===== config.mk =====
export PLATFORM = asap7
export DESIGN_NAME = bp_panel_ctrl
export DESIGN_NICKNAME = d
export VERILOG_FILES = /design/src/rtl/bp_panel_ctrl_pkg.sv /design/src/rtl/bp_panel_ctrl_debounce.sv /design/src/rtl/bp_panel_ctrl.sv
export SDC_FILE = /design/constraint.sdc
export NUM_CORES = 1
export LEC_CHECK = 0
export BUFFER_PORTS_ARGS = -buffer_cell BUFx3_ASAP7_75t_R
export CAP_MARGIN = 20
export CORE_MARGIN = 1
export CORE_UTILIZATION = 62
export CORNER = TC
export CTS_CLUSTER_DIAMETER = 15
export DETAILED_ROUTE_END_ITERATION = 6
export GPL_ROUTABILITY_DRIVEN = 1
export PLACE_DENSITY = 0.8
export SYNTH_ARGS = -nofsm -noshare
export SYNTH_HDL_FRONTEND = slang
export SYNTH_SLANG_ARGS = --single-unit
export TNS_END_PERCENT = 5

===== constraint.sdc =====
# times in ps, capacitances in fF
create_clock -name clock -period 910 [get_ports clock]
set_clock_uncertainty 5 [all_clocks]
set_input_delay 136.5 -clock clock [delete_from_list [all_inputs] [get_ports clock]]
set_output_delay 136.5 -clock clock [all_outputs]
set_load 1 [all_outputs]

===== src/rtl/bp_panel_ctrl_pkg.sv =====
//==============================================================================
// Module : bp_panel_ctrl_pkg
// Brief  : Shared widths, button indices and saturating helpers for the
//          front-panel controller.
// Rev    : 1.0  initial release
//==============================================================================
`default_nettype none

`ifndef BP_DEBOUNCE_DEFAULT
`define BP_DEBOUNCE_DEFAULT 20'd500000
`endif
`ifndef BP_REPEAT_DELAY_DEFAULT
`define BP_REPEAT_DELAY_DEFAULT 24'd10000000
`endif
`ifndef BP_REPEAT_PERIOD_DEFAULT
`define BP_REPEAT_PERIOD_DEFAULT 24'd2500000
`endif

package bp_panel_ctrl_pkg;

    localparam int c_DEB_W   = 20;
    localparam int c_RPT_W   = 24;
    localparam int c_NUM_BTN = 4;

    localparam int c_BTN_STEP = 0;
    localparam int c_BTN_CONT = 1;
    localparam int c_BTN_LOAD = 2;
    localparam int c_BTN_DISP = 3;

    function automatic logic [c_DEB_W-1:0] sat_inc_deb(input logic [c_DEB_W-1:0] v);
        return (&v) ? v : v + 1'b1;
    endfunction

    function automatic logic [c_RPT_W-1:0] sat_inc_rpt(input logic [c_RPT_W-1:0] v);
        return (&v) ? v : v + 1'b1;
    endfunction

endpackage

`default_nettype wire


===== src/rtl/bp_panel_ctrl_debounce.sv =====
//==============================================================================
// Module : debounce
// Brief  : Two-flop synchronizer, stability counter and debounced level with a
//          registered single-cycle rise indication.
// Rev    : 1.0  initial release
//==============================================================================
`default_nettype none

`ifndef BP_DEBOUNCE_DEFAULT
`define BP_DEBOUNCE_DEFAULT 20'd500000
`endif

module debounce
    import bp_panel_ctrl_pkg::*;
#(
    parameter logic [c_DEB_W-1:0] DEBOUNCE_CYCLES = `BP_DEBOUNCE_DEFAULT
) (
    input  logic clk,
    input  logic rst,
    input  logic i_raw,
    output logic o_level,
    output logic o_rise
);

    logic               r_sync1;
    logic               r_sync2;
    logic               r_level;
    logic               r_rise;
    logic [c_DEB_W-1:0] r_cnt;

    logic w_differ;
    logic w_expire;

    assign w_differ = r_sync2 ^ r_level;
    // Comparing with >= keeps the flip reachable even if the counter saturated.
    assign w_expire = w_differ && (r_cnt >= (DEBOUNCE_CYCLES - 20'd1));

    always_ff @(posedge clk) begin
        if (rst) begin
            r_sync1 <= 1'b0;
            r_sync2 <= 1'b0;
            r_level <= 1'b0;
            r_rise  <= 1'b0;
            r_cnt   <= '0;
        end else begin
            r_sync1 <= i_raw;
            r_sync2 <= r_sync1;
            r_rise  <= w_expire & ~r_level;
            if (!w_differ) begin
                r_cnt <= '0;
            end else if (w_expire) begin
                r_cnt   <= '0;
                r_level <= ~r_level;
            end else begin
                r_cnt <= sat_inc_deb(r_cnt);
            end
        end
    end

    assign o_level = r_level;
    assign o_rise  = r_rise;

endmodule

`default_nettype wire


===== src/rtl/bp_panel_ctrl.sv =====
//==============================================================================
// Module : bp_panel_ctrl
// Brief  : Front-panel controller: debounced buttons, address-byte latch,
//          display toggle and step/continue strobes with step auto-repeat.
// Rev    : 1.0  initial release
//==============================================================================
`default_nettype none

`ifndef BP_DEBOUNCE_DEFAULT
`define BP_DEBOUNCE_DEFAULT 20'd500000
`endif
`ifndef BP_REPEAT_DELAY_DEFAULT
`define BP_REPEAT_DELAY_DEFAULT 24'd10000000
`endif
`ifndef BP_REPEAT_PERIOD_DEFAULT
`define BP_REPEAT_PERIOD_DEFAULT 24'd2500000
`endif

module bp_panel_ctrl
    import bp_panel_ctrl_pkg::*;
#(
    parameter logic [c_DEB_W-1:0] DEBOUNCE_CYCLES = `BP_DEBOUNCE_DEFAULT,
    parameter logic [c_RPT_W-1:0] REPEAT_DELAY    = `BP_REPEAT_DELAY_DEFAULT,
    parameter logic [c_RPT_W-1:0] REPEAT_PERIOD   = `BP_REPEAT_PERIOD_DEFAULT
) (
    input  logic       clock,
    input  logic       reset,
    input  logic [7:0] sw_in,
    input  logic       btn_step_in,
    input  logic       btn_continue_in,
    input  logic       btn_load_in,
    input  logic       btn_disp_in,
    output logic [7:0] bp_addr_part_in,
    output logic       bp_hi_lo_sel_in,
    output logic       bp_hi_lo_disp_in,
    output logic       bp_step,
    output logic       bp_continue
);

    typedef enum logic [1:0] {
        S_IDLE   = 2'd0,
        S_HOLD   = 2'd1,
        S_REPEAT = 2'd2,
        S_BLOCK  = 2'd3
    } step_state_t;

    logic [c_NUM_BTN-1:0] w_raw;
    logic [c_NUM_BTN-1:0] w_level;
    logic [c_NUM_BTN-1:0] w_rise;
    logic                 w_unused_levels;
    logic                 w_step_lvl;
    logic                 w_step_rise;
    logic                 w_cont_rise;
    logic                 w_load_rise;
    logic                 w_disp_rise;

    logic [7:0]         r_sw_meta;
    logic [7:0]         r_sw_sync;
    logic [7:0]         r_part;
    logic               r_sel;
    logic               r_disp;
    logic               r_step;
    logic               r_cont;
    step_state_t        r_state;
    logic [c_RPT_W-1:0] r_rcnt;

    assign w_raw[c_BTN_STEP] = btn_step_in;
    assign w_raw[c_BTN_CONT] = btn_continue_in;
    assign w_raw[c_BTN_LOAD] = btn_load_in;
    assign w_raw[c_BTN_DISP] = btn_disp_in;

    for (genvar gi = 0; gi < c_NUM_BTN; gi++) begin : g_btn
        debounce #(
            .DEBOUNCE_CYCLES(DEBOUNCE_CYCLES)
        ) u_debounce (
            .clk     (clock),
            .rst     (reset),
            .i_raw   (w_raw[gi]),
            .o_level (w_level[gi]),
            .o_rise  (w_rise[gi])
        );
    end

    // Only the step button needs its held level; the others act on rises alone.
    assign w_unused_levels = ^w_level[c_NUM_BTN-1:1];

    assign w_step_lvl  = w_level[c_BTN_STEP];
    assign w_step_rise = w_rise[c_BTN_STEP];
    assign w_cont_rise = w_rise[c_BTN_CONT];
    assign w_load_rise = w_rise[c_BTN_LOAD];
    assign w_disp_rise = w_rise[c_BTN_DISP];

    always_ff @(posedge clock) begin
        if (reset) begin
            r_sw_meta <= 8'h00;
            r_sw_sync <= 8'h00;
        end else begin
            r_sw_meta <= sw_in;
            r_sw_sync <= r_sw_meta;
        end
    end

    always_ff @(posedge clock) begin
        if (reset) begin
            r_part  <= 8'hff;
            r_sel   <= 1'b0;
            r_disp  <= 1'b0;
            r_step  <= 1'b0;
            r_cont  <= 1'b0;
            r_state <= S_IDLE;
            r_rcnt  <= '0;
        end else begin
            r_sel  <= 1'b0;
            r_step <= 1'b0;
            r_cont <= 1'b0;

            if (w_load_rise) begin
                r_part <= r_sw_sync;
                r_sel  <= 1'b1;
            end
            if (w_disp_rise) begin
                r_disp <= ~r_disp;
            end

            // Continue pre-empts the step machine, including a same-cycle step rise.
            if (w_cont_rise) begin
                r_cont  <= 1'b1;
                r_rcnt  <= '0;
                r_state <= w_step_lvl ? S_BLOCK : S_IDLE;
            end else begin
                case (r_state)
                    S_IDLE: begin
                        if (w_step_rise) begin
                            r_step  <= 1'b1;
                            r_rcnt  <= '0;
                            r_state <= S_HOLD;
                        end
                    end
                    S_HOLD: begin
                        if (!w_step_lvl) begin
                            r_state <= S_IDLE;
                        end else if ((REPEAT_DELAY != 24'd0) &&
                                     (r_rcnt == (REPEAT_DELAY - 24'd1))) begin
                            r_step  <= 1'b1;
                            r_rcnt  <= '0;
                            r_state <= S_REPEAT;
                        end else begin
                            r_rcnt <= sat_inc_rpt(r_rcnt);
                        end
                    end
                    S_REPEAT: begin
                        if (!w_step_lvl) begin
                            r_state <= S_IDLE;
                        end else if (r_rcnt >= (REPEAT_PERIOD - 24'd1)) begin
                            r_step <= 1'b1;
                            r_rcnt <= '0;
                        end else begin
                            r_rcnt <= sat_inc_rpt(r_rcnt);
                        end
                    end
                    S_BLOCK: begin
                        if (!w_step_lvl) begin
                            r_state <= S_IDLE;
                        end
                    end
                    default: begin
                        r_state <= S_IDLE;
                    end
                endcase
            end
        end
    end

    assign bp_addr_part_in  = r_part;
    assign bp_hi_lo_sel_in  = r_sel;
    assign bp_hi_lo_disp_in = r_disp;
    assign bp_step          = r_step;
    assign bp_continue      = r_cont;

endmodule

`default_nettype wire


===== asap7_excerpts/config.mk =====
# Some lines of asap7/config.mk
# The design's config.mk overrides what is set with ?=.
export DONT_USE_CELLS          = *x1p*_ASAP7* *xp*_ASAP7*
export DONT_USE_CELLS          += SDF* ICG*
export PLACE_DENSITY ?= 0.60
export MIN_ROUTING_LAYER       ?= M2
export MIN_CLK_ROUTING_LAYER   ?= M4
export MAX_ROUTING_LAYER       ?= M7

===== asap7_excerpts/tech.lef =====
# Some lines of asap7/lef/asap7_tech_1x_201209.lef
LAYER M1
  TYPE ROUTING ;
  DIRECTION VERTICAL ;
  PITCH 0.036 ;
  WIDTH 0.018 ;
END M1
LAYER M2
  TYPE ROUTING ;
  DIRECTION HORIZONTAL ;
  WIDTH 0.018 ;
  PITCH 0.045 0.036 ;
END M2
LAYER M3
  TYPE ROUTING ;
  DIRECTION VERTICAL ;
  PITCH 0.036 ;
  WIDTH 0.018 ;
END M3
LAYER M4
  TYPE ROUTING ;
  DIRECTION HORIZONTAL ;
  PITCH 0.048 ;
  WIDTH 0.024 ;
END M4
LAYER M5
  TYPE ROUTING ;
  DIRECTION VERTICAL ;
  PITCH 0.048 ;
  WIDTH 0.024 ;
END M5
LAYER M6
  TYPE ROUTING ;
  DIRECTION HORIZONTAL ;
  PITCH 0.064 ;
  WIDTH 0.032 ;
END M6
LAYER M7
  TYPE ROUTING ;
  DIRECTION VERTICAL ;
  PITCH 0.064 ;
  WIDTH 0.032 ;
  TYPE ROUTING ;
  DIRECTION VERTICAL ;
END M7
# Some lines of asap7/lef/asap7sc7p5t_28_R_1x_220121a.lef
SITE asap7sc7p5t
  CLASS CORE ;
  SIZE 0.054 BY 0.270 ;
END asap7sc7p5t

===== asap7_excerpts/setRC.tcl =====
# Some lines of asap7/setRC.tcl
# kohm/um and fF/um, for estimates until the routed wires are extracted.
set_layer_rc -layer M2 -resistance 4.62311E-02 -capacitance 1.84542E-01
set_layer_rc -layer M3 -resistance 3.63251E-02 -capacitance 1.53955E-01
set_layer_rc -layer M4 -resistance 2.03083E-02 -capacitance 1.89434E-01
set_layer_rc -layer M5 -resistance 1.93005E-02 -capacitance 1.71593E-01
set_layer_rc -layer M6 -resistance 1.18619E-02 -capacitance 1.76146E-01
set_layer_rc -layer M7 -resistance 1.25311E-02 -capacitance 1.47030E-01
set_wire_rc -signal -resistance 3.23151E-02 -capacitance 1.73323E-01
set_wire_rc -clock -resistance 5.13971E-02 -capacitance 1.44549E-01

===== asap7_excerpts/cells.lib =====
/* Parts of the Liberty data used for synthesis and timing (excerpt, values as in the source).
   Cells: for some kinds of gate, the type with the most instances after synthesis (run 1). Some
   cells of the worst setup path after synthesis (run 1) are included. Some of that path's arcs have
   their delay table, with only the index points near the path's slews and loads. Where several
   tables fit an arc's edges, the slowest sets its delay; tables that set no delay on this path are
   left out. The other tables are samples, cut to their first index points. All files have the units
   and conditions of the first. Everything else is left out. */
/* asap7/lib/NLDM/asap7sc7p5t_INVBUF_RVT_TT_nldm_220122.lib.gz */
library (asap7sc7p5t_INVBUF_RVT_TT_nldm_211120) {
  delay_model : table_lookup;
  capacitive_load_unit (1,ff);
  leakage_power_unit : "1pW";
  time_unit : "1ps";
  voltage_unit : "1V";
  nom_temperature : 25;
  nom_voltage : 0.7;
  operating_conditions (PVT_0P7V_25C) {
    process : 1;
    temperature : 25;
    voltage : 0.7;
  }
  lu_table_template (delay_template_7x7_x1) {
    variable_1 : input_net_transition;
    variable_2 : total_output_net_capacitance;
  }
  cell (BUFx3_ASAP7_75t_R) {
    area : 0.08748;
    pin (Y) {
      direction : output;
      function : "A";
      max_capacitance : 92.16;
      timing () {
        related_pin : "A";
        timing_sense : positive_unate;
        timing_type : combinational;
        cell_fall (delay_template_7x7_x1) {
          index_1 ("5, 10, 20");
          index_2 ("1.44, 2.88, 5.76, 11.52");
          values ( \
            "16.6395, 18.8667, 22.6254, 29.2754", \
            "18.3329, 20.5664, 24.3236, 30.9962", \
            "22.0225, 24.2364, 27.9728, 34.4761" \
          );
        }
      }
    }
    pin (A) {
      direction : input;
      capacitance : 0.62959;
    }
  }
  cell (INVx1_ASAP7_75t_R) {
    area : 0.04374;
    leakage_power () {
      value : 51.1588;
    }
    pin (Y) {
      direction : output;
      function : "!A";
      max_capacitance : 46.08;
    }
    pin (A) {
      direction : input;
      capacitance : 0.619928;
    }
  }
}
/* asap7/lib/NLDM/asap7sc7p5t_SEQ_RVT_TT_nldm_220123.lib */
library (asap7sc7p5t_SEQ_RVT_TT_nldm_220123) {
  lu_table_template (delay_template_7x7) {
    variable_1 : input_net_transition;
    variable_2 : total_output_net_capacitance;
  }
  power_lut_template (passive_power_template_7x1) {
    variable_1 : input_transition_time;
  }
  cell (DFFHQNx1_ASAP7_75t_R) {
    area : 0.2916;
    leakage_power () {
      value : 229.737;
    }
    pin (QN) {
      direction : output;
      function : "IQN";
      max_capacitance : 46.08;
      timing () {
        related_pin : "CLK";
        timing_sense : non_unate;
        timing_type : rising_edge;
        cell_fall (delay_template_7x7) {
          index_1 ("5, 10, 20");
          index_2 ("1.44, 2.88, 5.76");
          values ( \
            "50.6291, 58.9449, 71.3712", \
            "52.3665, 60.6831, 73.1098", \
            "55.6394, 63.9543, 76.3841" \
          );
        }
      }
    }
    pin (CLK) {
      direction : input;
      capacitance : 0.474736;
      internal_power () {
        when : "(!D * !QN)";
        fall_power (passive_power_template_7x1) {
          index_1 ("5, 10");
          values ( \
            "0.573837, 0.570405" \
          );
        }
      }
    }
    pin (D) {
      direction : input;
      capacitance : 0.558822;
    }
    ff (IQN,IQNN) {
      clocked_on : "CLK";
      next_state : "!D";
    }
  }
}
/* asap7/lib/NLDM/asap7sc7p5t_SIMPLE_RVT_TT_nldm_211120.lib.gz */
library (asap7sc7p5t_SIMPLE_RVT_TT_nldm_211120) {
  lu_table_template (delay_template_7x7_x1) {
    variable_1 : input_net_transition;
    variable_2 : total_output_net_capacitance;
  }
  power_lut_template (power_template_7x7_x1) {
    variable_1 : input_transition_time;
    variable_2 : total_output_net_capacitance;
  }
  cell (AND2x4_ASAP7_75t_R) {
    area : 0.1458;
    pin (Y) {
      direction : output;
      function : "(A * B)";
      max_capacitance : 184.32;
      timing () {
        related_pin : "B";
        timing_sense : positive_unate;
        timing_type : combinational;
        cell_rise (delay_template_7x7_x1) {
          index_1 ("10, 20, 40");
          index_2 ("2.88, 5.76, 11.52");
          values ( \
            "20.1789, 23.7591, 30.0405", \
            "23.3771, 26.9482, 33.2286", \
            "28.2726, 31.9331, 38.3142" \
          );
        }
      }
    }
    pin (A) {
      direction : input;
      capacitance : 1.02282;
    }
    pin (B) {
      direction : input;
      capacitance : 0.986417;
    }
  }
  cell (AND3x1_ASAP7_75t_R) {
    area : 0.08748;
    leakage_power () {
      value : 100.76;
    }
    pin (Y) {
      direction : output;
      function : "(A * B * C)";
      max_capacitance : 46.08;
    }
    pin (A) {
      direction : input;
      capacitance : 0.589755;
    }
    pin (B) {
      direction : input;
      capacitance : 0.553015;
    }
    pin (C) {
      direction : input;
      capacitance : 0.55229;
    }
  }
  cell (NAND2x1_ASAP7_75t_R) {
    area : 0.08748;
    leakage_power () {
      value : 91.2355;
    }
    pin (Y) {
      direction : output;
      function : "(!A) + (!B)";
      max_capacitance : 46.08;
      internal_power () {
        related_pin : "B";
        rise_power (power_template_7x7_x1) {
          index_1 ("5, 10");
          index_2 ("0.72, 1.44");
          values ( \
            "0.193895, 0.201608", \
            "0.186267, 0.19231" \
          );
        }
      }
    }
    pin (A) {
      direction : input;
      capacitance : 0.990183;
    }
    pin (B) {
      direction : input;
      capacitance : 0.990331;
    }
  }
  cell (OR3x1_ASAP7_75t_R) {
    area : 0.08748;
    leakage_power () {
      value : 98.7865;
    }
    pin (Y) {
      direction : output;
      function : "(A) + (B) + (C)";
      max_capacitance : 46.08;
      timing () {
        related_pin : "C";
        timing_sense : positive_unate;
        timing_type : combinational;
        cell_fall (delay_template_7x7_x1) {
          index_1 ("20, 40");
          index_2 ("1.44, 2.88, 5.76");
          values ( \
            "34.7543, 40.6799, 50.9759", \
            "38.4776, 44.4442, 54.7112" \
          );
        }
      }
    }
    pin (A) {
      direction : input;
      capacitance : 0.591509;
    }
    pin (B) {
      direction : input;
      capacitance : 0.553062;
    }
    pin (C) {
      direction : input;
      capacitance : 0.553348;
    }
  }
  cell (OR5x1_ASAP7_75t_R) {
    area : 0.11664;
    pin (Y) {
      direction : output;
      function : "(A) + (B) + (C) + (D) + (E)";
      max_capacitance : 46.08;
      timing () {
        related_pin : "A";
        timing_sense : positive_unate;
        timing_type : combinational;
        cell_fall (delay_template_7x7_x1) {
          index_1 ("20, 40, 80, 160");
          index_2 ("2.88, 5.76");
          values ( \
            "51.4692, 63.3391", \
            "56.6735, 68.7139", \
            "66.1094, 78.1715", \
            "79.4528, 91.5553" \
          );
        }
      }
    }
    pin (A) {
      direction : input;
      capacitance : 0.516661;
    }
    pin (B) {
      direction : input;
      capacitance : 0.469667;
    }
    pin (C) {
      direction : input;
      capacitance : 0.468006;
    }
    pin (D) {
      direction : input;
      capacitance : 0.468636;
    }
    pin (E) {
      direction : input;
      capacitance : 0.505944;
    }
  }
  cell (XOR2x2_ASAP7_75t_R) {
    area : 0.16038;
    pin (Y) {
      direction : output;
      function : "(A * !B) + (!A * B)";
      max_capacitance : 92.16;
      timing () {
        related_pin : "B";
        timing_sense : negative_unate;
        timing_type : combinational;
        when : "A";
        cell_rise (delay_template_7x7_x1) {
          index_1 ("20, 40");
          index_2 ("1.44, 2.88, 5.76");
          values ( \
            "37.7394, 41.5295, 48.0387", \
            "43.6157, 47.4716, 53.9766" \
          );
        }
      }
    }
    pin (A) {
      direction : input;
      capacitance : 0.920837;
    }
    pin (B) {
      direction : input;
      capacitance : 0.972031;
    }
  }
}

* The excerpt's cells in the synthesized netlist (run 1)
** Cells by type
- DFFHQNx1 :: count 150, area of all instances 43.740 µm²
- NAND2x1 :: count 47, area of all instances 4.112 µm²
- INVx1 :: count 47, area of all instances 2.056 µm²
- AND3x1 :: count 44, area of all instances 3.849 µm²
- OR3x1 :: count 41, area of all instances 3.587 µm²
- XOR2x2 :: count 22, area of all instances 3.528 µm²
- OR5x1 :: count 21, area of all instances 2.449 µm²
- AND2x4 :: count 1, area of all instances 0.146 µm²
- BUFx3 :: count 1, area of all instances 0.087 µm²
- other types (22) :: count 316, area of all instances 32.266 µm²
- all cells :: count 690, area of all instances 95.820 µm²

* Cell delays on the worst setup path before layout (run 1)
Ideal clock, no wire load.
** Launch
- Kind :: register -> register
- Launch clock arrival :: 0.0 ps
** Arcs
- DFFHQNx1 :: timing arc CLK to QN, edges rise to fall, input slew 0.0 ps, load capacitance 3.86 fF, cell delay 61.5 ps
- OR5x1 :: timing arc A to Y, edges fall to fall, input slew 41.2 ps, load capacitance 4.21 fF, cell delay 62.5 ps
- OR5x1 :: timing arc E to Y, edges fall to fall, input slew 40.2 ps, load capacitance 0.63 fF, cell delay 51.1 ps
- BUFx3 :: timing arc A to Y, edges fall to fall, input slew 15.6 ps, load capacitance 5.61 fF, cell delay 26.2 ps
- OR5x1 :: timing arc D to Y, edges fall to fall, input slew 17.2 ps, load capacitance 3.01 fF, cell delay 59.6 ps
- OR3x1 :: timing arc C to Y, edges fall to fall, input slew 32.5 ps, load capacitance 2.46 fF, cell delay 41.3 ps
- XOR2x2 :: timing arc B to Y, edges fall to rise, input slew 23.9 ps, load capacitance 0.99 fF, cell delay 37.7 ps
- AND2x4 :: timing arc B to Y, edges rise to rise, input slew 11.2 ps, load capacitance 0.56 fF, cell delay 17.7 ps
** End of the path
- Arrival time :: 357.5 ps
- Data required time :: 890.1 ps
- Path slack :: 532.6 ps

==> out/results.txt, run 1 <==
Finished Layout Cells = 809
simple logic cell fraction of the synthesized area = 0.2988
top cells by area in the synthesized netlist = DFFHQNx1_ASAP7_75t_R, OAI21x1_ASAP7_75t_R, NAND2x1_ASAP7_75t_R
PnR worst setup slack = 456.3 ps
worst slack at placement = 373.6 ps
final cell area excluding filler cells = 104.7 sq um
Cells after DPL = 779
die footprint = 208.3 sq um
Core Region = 150.2 sq um
total power = 0.4206 mW
cell row count = 45
number of vias per cell after detailed routing = 7.334
number of storage elements in the synthesis netlist = 150
unrepaired setup endpoints after global routing = false
final antenna-violating net count = 0
required arrival time at the worst endpoint = 970 ps
number of violations of the max-capacitance limit = 0
clock slew seen by the registers of the worst setup and hold paths = 16 ps
buffers inserted during post-CTS setup optimization = 0
largest delay contributor family on the critical path = buffers and inverters
top cell types by occurrence after synthesis = DFFHQNx1_ASAP7_75t_R, INVx1_ASAP7_75t_R, NAND2x1_ASAP7_75t_R
leakage power of the design = 98.39 nW
prevailing post-synth register cell = DFFHQNx1_ASAP7_75t_R
total wirelength of the detailed-routed design = 1.439 mm
final-layout worst hold slack = 39.13 ps
Total Neg Setup Slack = 0 ps
count of mapped cells out of synthesis = 690
run status = completed
number of different library cells in the post-synthesis netlist = 31
Reg2Reg Depth = 6
synthesized cell area = 95.82 sq um
CP max-delay cell = INVx1_ASAP7_75t_R
starting density of the core = 0.6377
number of input and output port buffers inserted = 25
setup violators final = 0
hold worst-path end = r_sw_sync[3]$_SDFF_PP0_
crit path capture type = flip-flop
clock latency at the later pin of the worst-skew pair = 87 ps
Slew HR = 0.3124
root cell of the clock tree = BUFx4_ASAP7_75t_R
maximum fanout encountered on the critical timing path = 32
floorplan die width = 14.43 microns
xor and xnor fraction of the mapped netlist area = 0.05356
gp weighted congestion = 0.5388
class of the tightest hold or removal check = reg2reg
hold-critical path depth = 1
iteration count of the initial detailed-routing pass = 4
count of buffering cells on the critical path with inverters included = 2
filler cell count = 723
startpoint of the lowest-slack register-to-register path = g_btn[0].u_debounce.r_cnt[0]$_SDFFE_PP0N_
count of boundary I/O pins = 26
maximum number of pins on one net before global-route repair = 33
launching element type of the critical path = input pin
htree depth = 4
detailed-route wire length per cell = 1.779 microns
residual overflow from global routing = 0
worst voltage drop across the vdd grid = 1.803 mV
Worst-Margin Slew = 220.0 ps
highest cell delay on the worst timing path = 116 ps
footprint of the multi-input gates = 47.85 sq um
data arrival time of the worst path = 514 ps
average cell area after synthesis = 0.1389 sq um
Hold Crit Start = r_sw_meta[3]$_SDFF_PP0_
Synth top area share = 0.4565
proportion of synthesized chip area in sequential cells = 0.4565
Power Dens Cells = 4016 nW/um^2
Diodes inserted = 0
part of the cycle the worst path needs = 0.4986
floorplan die height = 14.43 microns
critical path, cell by cell = BUFx3 -> INVx1 -> AND2x2 -> AND3x1 -> AO32x1 -> OA211x2
first-pass GRT wire length = 2.447 mm
largest family of logic cells by synthesized area = simple AND/OR/NAND/NOR gates
Compound-Gate Fraction of Synth Area = 0.1470
clock tree from TritonCTS = built
register area = 43.74 sq um
post-layout min period = 453.7 ps
Layout Utilization = 0.6969
number of sinks on the clock net = 150
total CTS buffers = 17
synthesized-area fraction occupied by adder cells = 0
slack of the worst reg-to-reg path = 503 ps
type of the worst setup path = in2reg
number of DRC markers after the initial detailed-route iteration = 199
total number of yosys warnings = 1
Fin. Hold Viols = 0
post-detailed-placement half-perimeter wirelength = 989.6 microns
area overhead of the layout relative to synthesis = 9.282%
Post-Place Cell Area = 98.63 sq um
vias in the first global route = 5652
async set-reset flop share out of synthesis = 0
overall via count from detail_route = 5933
number of buffers between clock root and the deepest sink = 2
upper clock frequency limit = 2204 MHz
fin. max-slew vios = 0
endpoint of the most critical register-to-register path = g_btn[0].u_debounce.r_cnt[14]$_SDFFE_PP0N_
global-route usage over all layers = 0.08706
Residual DRC = 0
hold buffer count at CTS = 0
proportion of layout cells with a drive suffix above 1 = 0.2809
net count of the finished layout = 722
post-synthesis cell type with the largest combined area = DFFHQNx1_ASAP7_75t_R
post-CTS resize count = 0
leading cell type by number of instances after synthesis = DFFHQNx1_ASAP7_75t_R
-- worst max path at each step --
stage	from	end	slack, ps	cells after the start
after floorplan	g_btn[0].u_debounce.r_cnt[0]$_SDFFE_PP0N_	g_btn[0].u_debounce.r_cnt[14]$_SDFFE_PP0N_	533	7
after global placement	reset	r_rcnt[13]$_SDFFE_PP0P_	378	6
after detailed placement	reset	r_rcnt[11]$_SDFFE_PP0P_	374	6
after CTS	reset	r_rcnt[7]$_SDFFE_PP0P_	459	6
after global routing	reset	r_rcnt[14]$_SDFFE_PP0P_	443	6
final	reset	r_rcnt[7]$_SDFFE_PP0P_	456	6
-- per-layer routing --
metal,track usage,wire (microns)
M5,0.02279,30
M4,0.02867,82
M7,0,0
M2,0.1843,552
M3,0.1862,773
M6,0,0
-- state kept, by name, indices dropped and copies added, names as in the netlist --
name,flops
bp_addr_part_in,8
bp_continue,1
bp_hi_lo_disp_in,1
bp_hi_lo_sel_in,1
bp_step,1
g_btn.u_debounce.o_level,4
g_btn.u_debounce.o_rise,4
g_btn.u_debounce.r_cnt,80
g_btn.u_debounce.r_sync1,4
g_btn.u_debounce.r_sync2,4
r_rcnt,24
r_state,2
r_sw_meta,8
r_sw_sync,8
-- cell families after synthesis --
kind of cell              after synthesis
AOI/OAI and AO/OA                     129
xor gates and xnor gates               32
other                                   1
DFF                                   150
and+or+nand+nor                       302
buffers and inverters                  76
-- cell usage in the layout (no fill, tap or decap), types with 2 or more instances in the layout --
cell type and instances:
AND3x1_ASAP7_75t_R 44, AND5x1_ASAP7_75t_R 4, AOI21x1_ASAP7_75t_R 7, OR3x1_ASAP7_75t_R 41
INVx6_ASAP7_75t_R 2, NOR2x1_ASAP7_75t_R 29, AND4x1_ASAP7_75t_R 16, DFFHQNx1_ASAP7_75t_R 150
OAI21x1_ASAP7_75t_R 36, AO21x1_ASAP7_75t_R 31, BUFx10_ASAP7_75t_R 20, NAND2x1_ASAP7_75t_R 47
TIELOx1_ASAP7_75t_R 4, NOR3x1_ASAP7_75t_R 10, BUFx24_ASAP7_75t_R 3, OR5x1_ASAP7_75t_R 21
OA21x2_ASAP7_75t_R 20, XNOR2x2_ASAP7_75t_R 10, AND2x2_ASAP7_75t_R 43, INVx1_ASAP7_75t_R 47
OR4x1_ASAP7_75t_R 26, INVx5_ASAP7_75t_R 2, XOR2x2_ASAP7_75t_R 22, OA211x2_ASAP7_75t_R 30
OR2x2_ASAP7_75t_R 18, BUFx3_ASAP7_75t_R 25
-- report_power, final --
group	internal (mW)	switching [mW]
logic	0.00514	0.00567
registers	0.198	0.00204
clock network	0.132	0.0773
total	0.335	0.0850
-- layout make-up --
| type | instances | share of cell area |
|---|---|---|
| multi-input combinational | 463 | 0.4570 |
| sequential | 150 | 0.4177 |
| clock buffer | 25 | 0.05319 |
| tap | 90 | 0.02506 |
| timing repair buffer | 25 | 0.02089 |
| inverter | 47 | 0.01963 |
| clock inverter | 5 | 0.004873 |
| tie | 4 | 0.001671 |
(Power assumes the default switching activity.)
==> inputs of run 2 (changes only) <==
--- a/config.mk
+++ b/config.mk
@@ -5,6 +5,7 @@
 export SDC_FILE = /design/constraint.sdc
 export NUM_CORES = 1
 export LEC_CHECK = 0
+export ABC_AREA = 1
 export BUFFER_PORTS_ARGS = -buffer_cell BUFx3_ASAP7_75t_R
 export CAP_MARGIN = 20
 export CORE_MARGIN = 1
==> constraint.sdc (replaced) <==
# times in ps, capacitances in fF
create_clock -name clock -period 465 [get_ports clock]
set_clock_uncertainty 5 [all_clocks]
set_input_delay 69.75 -clock clock [delete_from_list [all_inputs] [get_ports clock]]
set_output_delay 69.75 -clock clock [all_outputs]
set_load 1 [all_outputs]
==> out/results.txt, run 2 <==
Biggest register = g_btn.u_debounce.r_cnt (unchanged)
highest cell delay on the worst timing path = 74 ps (was 116 ps)
Layout Utilization = 0.6869 (was 0.6969)
filler cell count = 902 (was 723)
global-route usage over all layers = 0.08443 (was 0.08706)
launching element type of the critical path = flip-flop (was input pin)
area overhead of the layout relative to synthesis = 8.494% (was 9.282%)
footprint of the multi-input gates = 65.07 sq um (was 47.85 sq um)
clock tree from TritonCTS = built (unchanged)
class of the tightest hold or removal check = in2reg (was reg2reg)
synthesized-area fraction occupied by adder cells = 0 (unchanged)
floorplan die width = 15.75 microns (was 14.43 microns)
total CTS buffers = 17 (unchanged)
clock latency at the later pin of the worst-skew pair = 85 ps (was 87 ps)
Worst-Margin Slew = 161.5 ps (was 220.0 ps)
starting density of the core = 0.6332 (was 0.6377)
Finished Layout Cells = 1036 (was 809)
number of buffers between clock root and the deepest sink = 2 (unchanged)
total power = 0.7894 mW (was 0.4206 mW)
iteration count of the initial detailed-routing pass = 2 (was 4)
Compound-Gate Fraction of Synth Area = 0.1530 (was 0.1470)
proportion of synthesized chip area in sequential cells = 0.3731 (was 0.4565)
detailed-route wire length per cell = 1.529 microns (was 1.779 microns)
sum of M4 wire segment lengths after detailed routing = 75 microns (was 82 microns)
top cell types by occurrence after synthesis = DFFHQNx1_ASAP7_75t_R, INVx1_ASAP7_75t_R, NOR2x1_ASAP7_75t_R (was DFFHQNx1_ASAP7_75t_R, INVx1_ASAP7_75t_R, NAND2x1_ASAP7_75t_R)
htree depth = 4 (unchanged)
residual overflow from global routing = 0 (unchanged)
top cells by area in the synthesized netlist = DFFHQNx1_ASAP7_75t_R, AOI21x1_ASAP7_75t_R, XOR2x2_ASAP7_75t_R (was DFFHQNx1_ASAP7_75t_R, OAI21x1_ASAP7_75t_R, NAND2x1_ASAP7_75t_R)
upper clock frequency limit = 2711 MHz
floorplan die height = 15.75 microns (was 14.43 microns)
Total Neg Setup Slack = 0 ps (unchanged)
post-layout min period = 368.8 ps
length of routed M3 wiring = 832 microns (was 773 microns)
largest registers = g_btn.u_debounce.r_cnt (80), r_rcnt (24) (unchanged)
Diodes inserted = 0 (unchanged)
Core Region = 185.2 sq um (was 150.2 sq um)
Slew HR = 0.4953 (was 0.3124)
fin. max-slew vios = 0 (unchanged)
Fin. Hold Viols = 0 (unchanged)
maximum number of pins on one net before global-route repair = 26 (was 33)
setup violators final = 0 (unchanged)
overall via count from detail_route = 6703 (was 5933)
Synth top area share = 0.3731 (was 0.4565)
cell row count = 50 (was 45)
CP max-delay cell = DFFHQNx1_ASAP7_75t_R (was INVx1_ASAP7_75t_R)
maximum fanout encountered on the critical timing path = 15 (was 32)
number of different library cells in the post-synthesis netlist = 38 (was 31)
post-detailed-placement half-perimeter wirelength = 1.194 mm (was 989.6 microns)
final antenna-violating net count = 0 (unchanged)
count of mapped cells out of synthesis = 882 (was 690)
total number of yosys warnings = 1 (unchanged)
count of buffering cells on the critical path with inverters included = 2 (unchanged)
final cell area excluding filler cells = 127.2 sq um (was 104.7 sq um)
final-layout worst hold slack = 14.63 ps (was 39.13 ps)
required arrival time at the worst endpoint = 529 ps (was 970 ps)
die footprint = 248.1 sq um (was 208.3 sq um)
net count of the finished layout = 937 (was 722)
post-CTS resize count = 0 (unchanged)
async set-reset flop share out of synthesis = 0 (unchanged)
xor and xnor fraction of the mapped netlist area = 0.1026 (was 0.05356)
run status = completed (unchanged)
register area = 43.74 sq um (unchanged)
proportion of layout cells with a drive suffix above 1 = 0.2703 (was 0.2809)
library cell appearing most often on the critical path = NAND2x1_ASAP7_75t_R
critical path, cell by cell = INVx2 -> NAND2x1 -> AO21x1 -> NAND2x2 -> INVx3 -> AOI211x1 -> NAND2x1 -> NAND2x1 -> NAND2x1 -> NOR2x2 (was BUFx3 -> INVx1 -> AND2x2 -> AND3x1 -> AO32x1 -> OA211x2)
part of the cycle the worst path needs = 0.7932
crit path capture type = flip-flop (unchanged)
first-pass GRT wire length = 2.825 mm (was 2.447 mm)
prevailing post-synth register cell = DFFHQNx1_ASAP7_75t_R (unchanged)
gp weighted congestion = 0.5480 (was 0.5388)
largest delay contributor family on the critical path = simple AND/OR/NAND/NOR gates (was buffers and inverters)
unrepaired setup endpoints after global routing = false (unchanged)
Residual DRC = 0 (unchanged)
worst voltage drop across the vdd grid = 2.711 mV (was 1.803 mV)
worst slack at placement = 88.42 ps (was 373.6 ps)
Power Dens Cells = 6206 nW/um^2 (was 4016 nW/um^2)
leading cell type in the layout, fill and taps excluded = DFFHQNx1_ASAP7_75t_R (unchanged)
number of input and output port buffers inserted = 25 (unchanged)
M2 Routed Length = 650 microns (was 552 microns)
synthesized cell area = 117.2 sq um (was 95.82 sq um)
number of vias per cell after detailed routing = 6.470 (was 7.334)
Post-Place Cell Area = 120.2 sq um (was 98.63 sq um)
PnR worst setup slack = 96.18 ps (was 456.3 ps)
number of gates on the worst path with buffers counted = 10 (was 6)
clock slew seen by the registers of the worst setup and hold paths = 17 ps (was 16 ps)
leakage power of the design = 113.4 nW (was 98.39 nW)
data arrival time of the worst path = 432 ps (was 514 ps)
count of boundary I/O pins = 26 (unchanged)
most frequent cells in the layout = DFFHQNx1_ASAP7_75t_R, INVx1_ASAP7_75t_R, NOR2x1_ASAP7_75t_R (was DFFHQNx1_ASAP7_75t_R, INVx1_ASAP7_75t_R, NAND2x1_ASAP7_75t_R)
leading cell type by number of instances after synthesis = DFFHQNx1_ASAP7_75t_R (unchanged)
simple logic cell fraction of the synthesized area = 0.2995 (was 0.2988)
number of DRC markers after the initial detailed-route iteration = 126 (was 199)
largest family of logic cells by synthesized area = simple AND/OR/NAND/NOR gates (unchanged)
number of storage elements in the synthesis netlist = 150 (unchanged)
type of the worst setup path = reg2reg (was in2reg)
hold-critical path depth = 3 (was 1)
number of sinks on the clock net = 150 (unchanged)
Reg2Reg Depth = 10 (was 6)
root cell of the clock tree = BUFx4_ASAP7_75t_R (unchanged)
post-synthesis cell type with the largest combined area = DFFHQNx1_ASAP7_75t_R (unchanged)
Cells after DPL = 992 (was 779)
vias in the first global route = 6637 (was 5652)
average cell area after synthesis = 0.1329 sq um (was 0.1389 sq um)
number of violations of the max-capacitance limit = 0 (unchanged)
total wirelength of the detailed-routed design = 1.584 mm (was 1.439 mm)
max reg flops = 80 (unchanged)
## run 2: cell count changes after synthesis, moves of 10 or more
cell and change:
AOI21x1_ASAP7_75t_R +80, INVx1_ASAP7_75t_R +70, NOR2x1_ASAP7_75t_R +62, XOR2x2_ASAP7_75t_R +37
NAND2x1_ASAP7_75t_R +36, OR3x1_ASAP7_75t_R -29, NOR2x2_ASAP7_75t_R +27, OA211x2_ASAP7_75t_R -27
BUFx2_ASAP7_75t_R -21, OR5x1_ASAP7_75t_R -21, OR2x2_ASAP7_75t_R -15, OR4x1_ASAP7_75t_R -14
AND2x2_ASAP7_75t_R -10, NAND3x1_ASAP7_75t_R +10
## run 2: routing by layer
layer | vias to the layer above | track usage | share of wire
M4 | 33 | 0.02682 | 0.047
M7 | - | 0 | 0
M6 | 0 | 0 | 0
M3 | 162 | 0.1786 | 0.53
M1 | 2871 | - | -
M2 | 3637 | 0.1846 | 0.41
M5 | 0 | 0.01875 | 0.016
## run 2: final timing paths
kind	from	endpoint	slack, ps
worst max register to register	r_state[0]$_SDFFE_PP0P_	r_rcnt[18]$_SDFFE_PP0P_	96
worst max-delay path	r_state[0]$_SDFFE_PP0P_	r_rcnt[18]$_SDFFE_PP0P_	96
worst min register to register	g_btn[3].u_debounce.r_sync1$_SDFF_PP0_	g_btn[3].u_debounce.r_sync2$_SDFF_PP0_	40
worst min-delay path	btn_load_in	g_btn[2].u_debounce.r_sync1$_SDFF_PP0_	15
## run 2: timing repair
action	CTS	global route
hold endpoints to repair	12	0
setup buffers	0	0
hold buffers	12	0
## run 2: tightest hold or removal path, delay by kind of cell
| kind | cells | cell delay, ps |
|---|---|---|
| simple gates | 1 | 18 |
| buf+inv | 2 | 30 |
## run 2: cell families (layout without fill, tap and decap cells)
group,Yosys count,in the layout
and+or+nand+nor,349,349
other,1,4
buffers and inverters,147,198
xor gates and xnor gates,75,75
DFF,150,150
AOI/OAI and AO/OA,160,160
## run 2: final cells by class
class | instances | area share
Clock buffer | 20 | 0.03129
Clock inverter | 12 | 0.01674
Inverter | 125 | 0.04493
Multi-Input combinational cell | 584 | 0.5116
Sequential cell | 150 | 0.3439
Tap cell | 100 | 0.02293
Tie cell | 4 | 0.001376
Timing Repair Buffer | 41 | 0.02728
## run 2: report_power, final
group	total (mW)	switching (mW)	internal [mW]	leakage (nW)
Clock	0.362	0.168	0.194	7.58
Combinational	0.0359	0.0216	0.0143	72.8
Sequential	0.392	0.00412	0.387	33.0
Total	0.789	0.194	0.596	113
==> inputs of run 3 (changes only) <==
==> constraint.sdc (replaced) <==
# times in ps, capacitances in fF
create_clock -name clock -period 385 [get_ports clock]
set_clock_uncertainty 5 [all_clocks]
set_input_delay 57.75 -clock clock [delete_from_list [all_inputs] [get_ports clock]]
set_output_delay 57.75 -clock clock [all_outputs]
set_load 1 [all_outputs]
==> out/results.txt, run 3 (synthesis results as in run 2) <==
run status = completed (unchanged)
worst slack at placement = 57.66 ps (was 88.42 ps)
Slew HR = 0.4865 (was 0.4953)
unrepaired setup endpoints after global routing = false (unchanged)
PnR worst setup slack = 56.27 ps (was 96.18 ps)
required arrival time at the worst endpoint = 445 ps (was 529 ps)
Fin. Hold Viols = 0 (unchanged)
cell row count = 50 (unchanged)
final cell area excluding filler cells = 127.8 sq um (was 127.2 sq um)
final-layout worst hold slack = 2.953 ps (was 14.63 ps)
floorplan die height = 15.75 microns (unchanged)
Biggest register = g_btn.u_debounce.r_cnt (unchanged)
clock slew seen by the registers of the worst setup and hold paths = 17 ps (about the same)
starting density of the core = 0.6332 (unchanged)
number of buffers between clock root and the deepest sink = 2 (unchanged)
iteration count of the initial detailed-routing pass = 4 (was 2)
crit path capture type = flip-flop (unchanged)
part of the cycle the worst path needs = 0.8538 (was 0.7932)
first-pass GRT wire length = 2.819 mm (was 2.825 mm)
upper clock frequency limit = 3042 MHz (was 2711 MHz)
Worst-Margin Slew = 164.3 ps (was 161.5 ps)
Total Neg Setup Slack = 0 ps (unchanged)
net count of the finished layout = 949 (was 937)
buffers inserted during post-CTS setup optimization = 0 (unchanged)
post-CTS resize count = 0 (unchanged)
setup violators final = 0 (unchanged)
GRT M3 Usage = 0.1814 (was 0.1786)
largest registers = g_btn.u_debounce.r_cnt (80), r_rcnt (24) (unchanged)
maximum number of pins on one net before global-route repair = 24 (was 26)
global-route usage over all layers = 0.08340 (was 0.08443)
global-route M4 utilization = 0.02092 (was 0.02682)
post-layout min period = 328.7 ps (was 368.8 ps)
GR M2 Demand/Resource = 0.1827 (was 0.1846)
floorplan die width = 15.75 microns (unchanged)
number of DRC markers after the initial detailed-route iteration = 106 (was 126)
max reg flops = 80 (unchanged)
total CTS buffers = 17 (unchanged)
filler cell count = 859 (was 902)
root cell of the clock tree = BUFx4_ASAP7_75t_R (unchanged)
class of the tightest hold or removal check = in2reg (unchanged)
number of sinks on the clock net = 150 (unchanged)
post-detailed-placement half-perimeter wirelength = 1.209 mm (was 1.194 mm)
clock latency at the later pin of the worst-skew pair = 85 ps (about the same)
number of vias per cell after detailed routing = 6.494 (was 6.470)
htree depth = 4 (unchanged)
vias in the first global route = 6669 (was 6637)
final antenna-violating net count = 0 (unchanged)
number of input and output port buffers inserted = 25 (unchanged)
total wirelength of the detailed-routed design = 1.618 mm (was 1.584 mm)
most frequent cells in the layout = DFFHQNx1_ASAP7_75t_R, INVx1_ASAP7_75t_R, NOR2x1_ASAP7_75t_R (unchanged)
data arrival time of the worst path = 389 ps (was 432 ps)
Core Region = 185.2 sq um (unchanged)
launching element type of the critical path = flip-flop (unchanged)
overall via count from detail_route = 6806 (was 6703)
leakage power of the design = 113.9 nW (was 113.4 nW)
die footprint = 248.1 sq um (unchanged)
type of the worst setup path = reg2reg (unchanged)
detailed-route wire length per cell = 1.544 microns (was 1.529 microns)
proportion of layout cells with a drive suffix above 1 = 0.2795 (was 0.2703)
leading cell type in the layout, fill and taps excluded = DFFHQNx1_ASAP7_75t_R (unchanged)
Post-Place Cell Area = 120.4 sq um (was 120.2 sq um)
gp weighted congestion = 0.5790 (was 0.5480)
number of violations of the max-capacitance limit = 0 (unchanged)
clock tree from TritonCTS = built (unchanged)
maximum fanout encountered on the critical timing path = 12 (was 15)
residual overflow from global routing = 0 (unchanged)
fin. max-slew vios = 0 (unchanged)
grt peak-use layer = M2 (unchanged)
Power Dens Cells = 7348 nW/um^2 (was 6206 nW/um^2)
worst voltage drop across the vdd grid = 3.938 mV (was 2.711 mV)
area overhead of the layout relative to synthesis = 9.041% (was 8.494%)
Layout Utilization = 0.6904 (was 0.6869)
Residual DRC = 0 (unchanged)
count of boundary I/O pins = 26 (unchanged)
Diodes inserted = 0 (unchanged)
-- run 3: changes by cell type in the layout (fill, tap and decap cells not counted) --
| cell | previous run | this run |
|---|---|---|
| CKINVDCx6p67_ASAP7_75t_R | 1 | 3 |
| BUFx6f_ASAP7_75t_R | 1 | 0 |
| BUFx3_ASAP7_75t_R | 28 | 32 |
| INVx6_ASAP7_75t_R | 4 | 3 |
| INVx5_ASAP7_75t_R | 3 | 4 |
| CKINVDCx5p33_ASAP7_75t_R | 3 | 1 |
| INVx3_ASAP7_75t_R | 4 | 5 |
| BUFx2_ASAP7_75t_R | 12 | 22 |
| BUFx10_ASAP7_75t_R | 19 | 17 |
-- run 3: critical path, stage by stage (launching register included) --
cell	delay, ps
DFFHQNx1_ASAP7_75t_R	65
NOR2x1_ASAP7_75t_R	23
NAND2x1_ASAP7_75t_R	17
NOR2x1_ASAP7_75t_R	18
AND2x4_ASAP7_75t_R	27
NAND2x2_ASAP7_75t_R	18
OR4x1_ASAP7_75t_R	66
BUFx3_ASAP7_75t_R	50
AOI21x1_ASAP7_75t_R	17
-- run 3: final timing paths --
kind	cells past startpoint	start	slack, ps	endpoint
setup / recovery	8	g_btn[2].u_debounce.r_cnt[0]$_SDFFE_PP0N_	56	g_btn[2].u_debounce.r_cnt[5]$_SDFFE_PP0N_
hold / removal	3	btn_continue_in	3	g_btn[1].u_debounce.r_sync1$_SDFF_PP0_
setup reg to reg	8	g_btn[2].u_debounce.r_cnt[0]$_SDFFE_PP0N_	56	g_btn[2].u_debounce.r_cnt[5]$_SDFFE_PP0N_
hold reg to reg	1	r_sw_meta[2]$_SDFF_PP0_	40	r_sw_sync[2]$_SDFF_PP0_
-- run 3: what timing repair did --
item | in CTS | in global routing
endpoints found under the setup margin | 0 | 0
hold endpoints to repair | 17 | 8
hold buffers | 13 | 8
-- run 3: power breakdown --
group / internal (mW) / switching (mW) / total [mW]
logic: 0.0187 / 0.0267 / 0.0455
registers: 0.468 / 0.00505 / 0.473
clock network: 0.217 / 0.204 / 0.421
-- run 3: per-stage QoR --
step / power, mW / cells
final: 0.9393 / 1048
after global routing: 0.9588 / 1048
after CTS: 0.9429 / 1040
after detailed placement: 0.5304 / 995
after global placement: 0.5295 / 995
after floorplan: 0.5242 / 885
-- run 3: per-layer routing --
layer	vias to the layer above	wire, microns
M1	2894	-
M2	3720	645
M3	167	870
M4	25	77
M5	0	25
M6	0	0
M7	-	0
-- run 3: final cells by class --
cell class | count | area, sq um | area share
clock inverter | 13 | 2.245 | 0.01756
timing repair buffer | 53 | 4.330 | 0.03387
tap | 100 | 2.916 | 0.02281
multi-input combinational | 584 | 65.07 | 0.5090
tie | 4 | 0.1750 | 0.001369
clock buffer | 19 | 3.645 | 0.02851
sequential | 150 | 43.74 | 0.3422
inverter | 125 | 5.715 | 0.04471
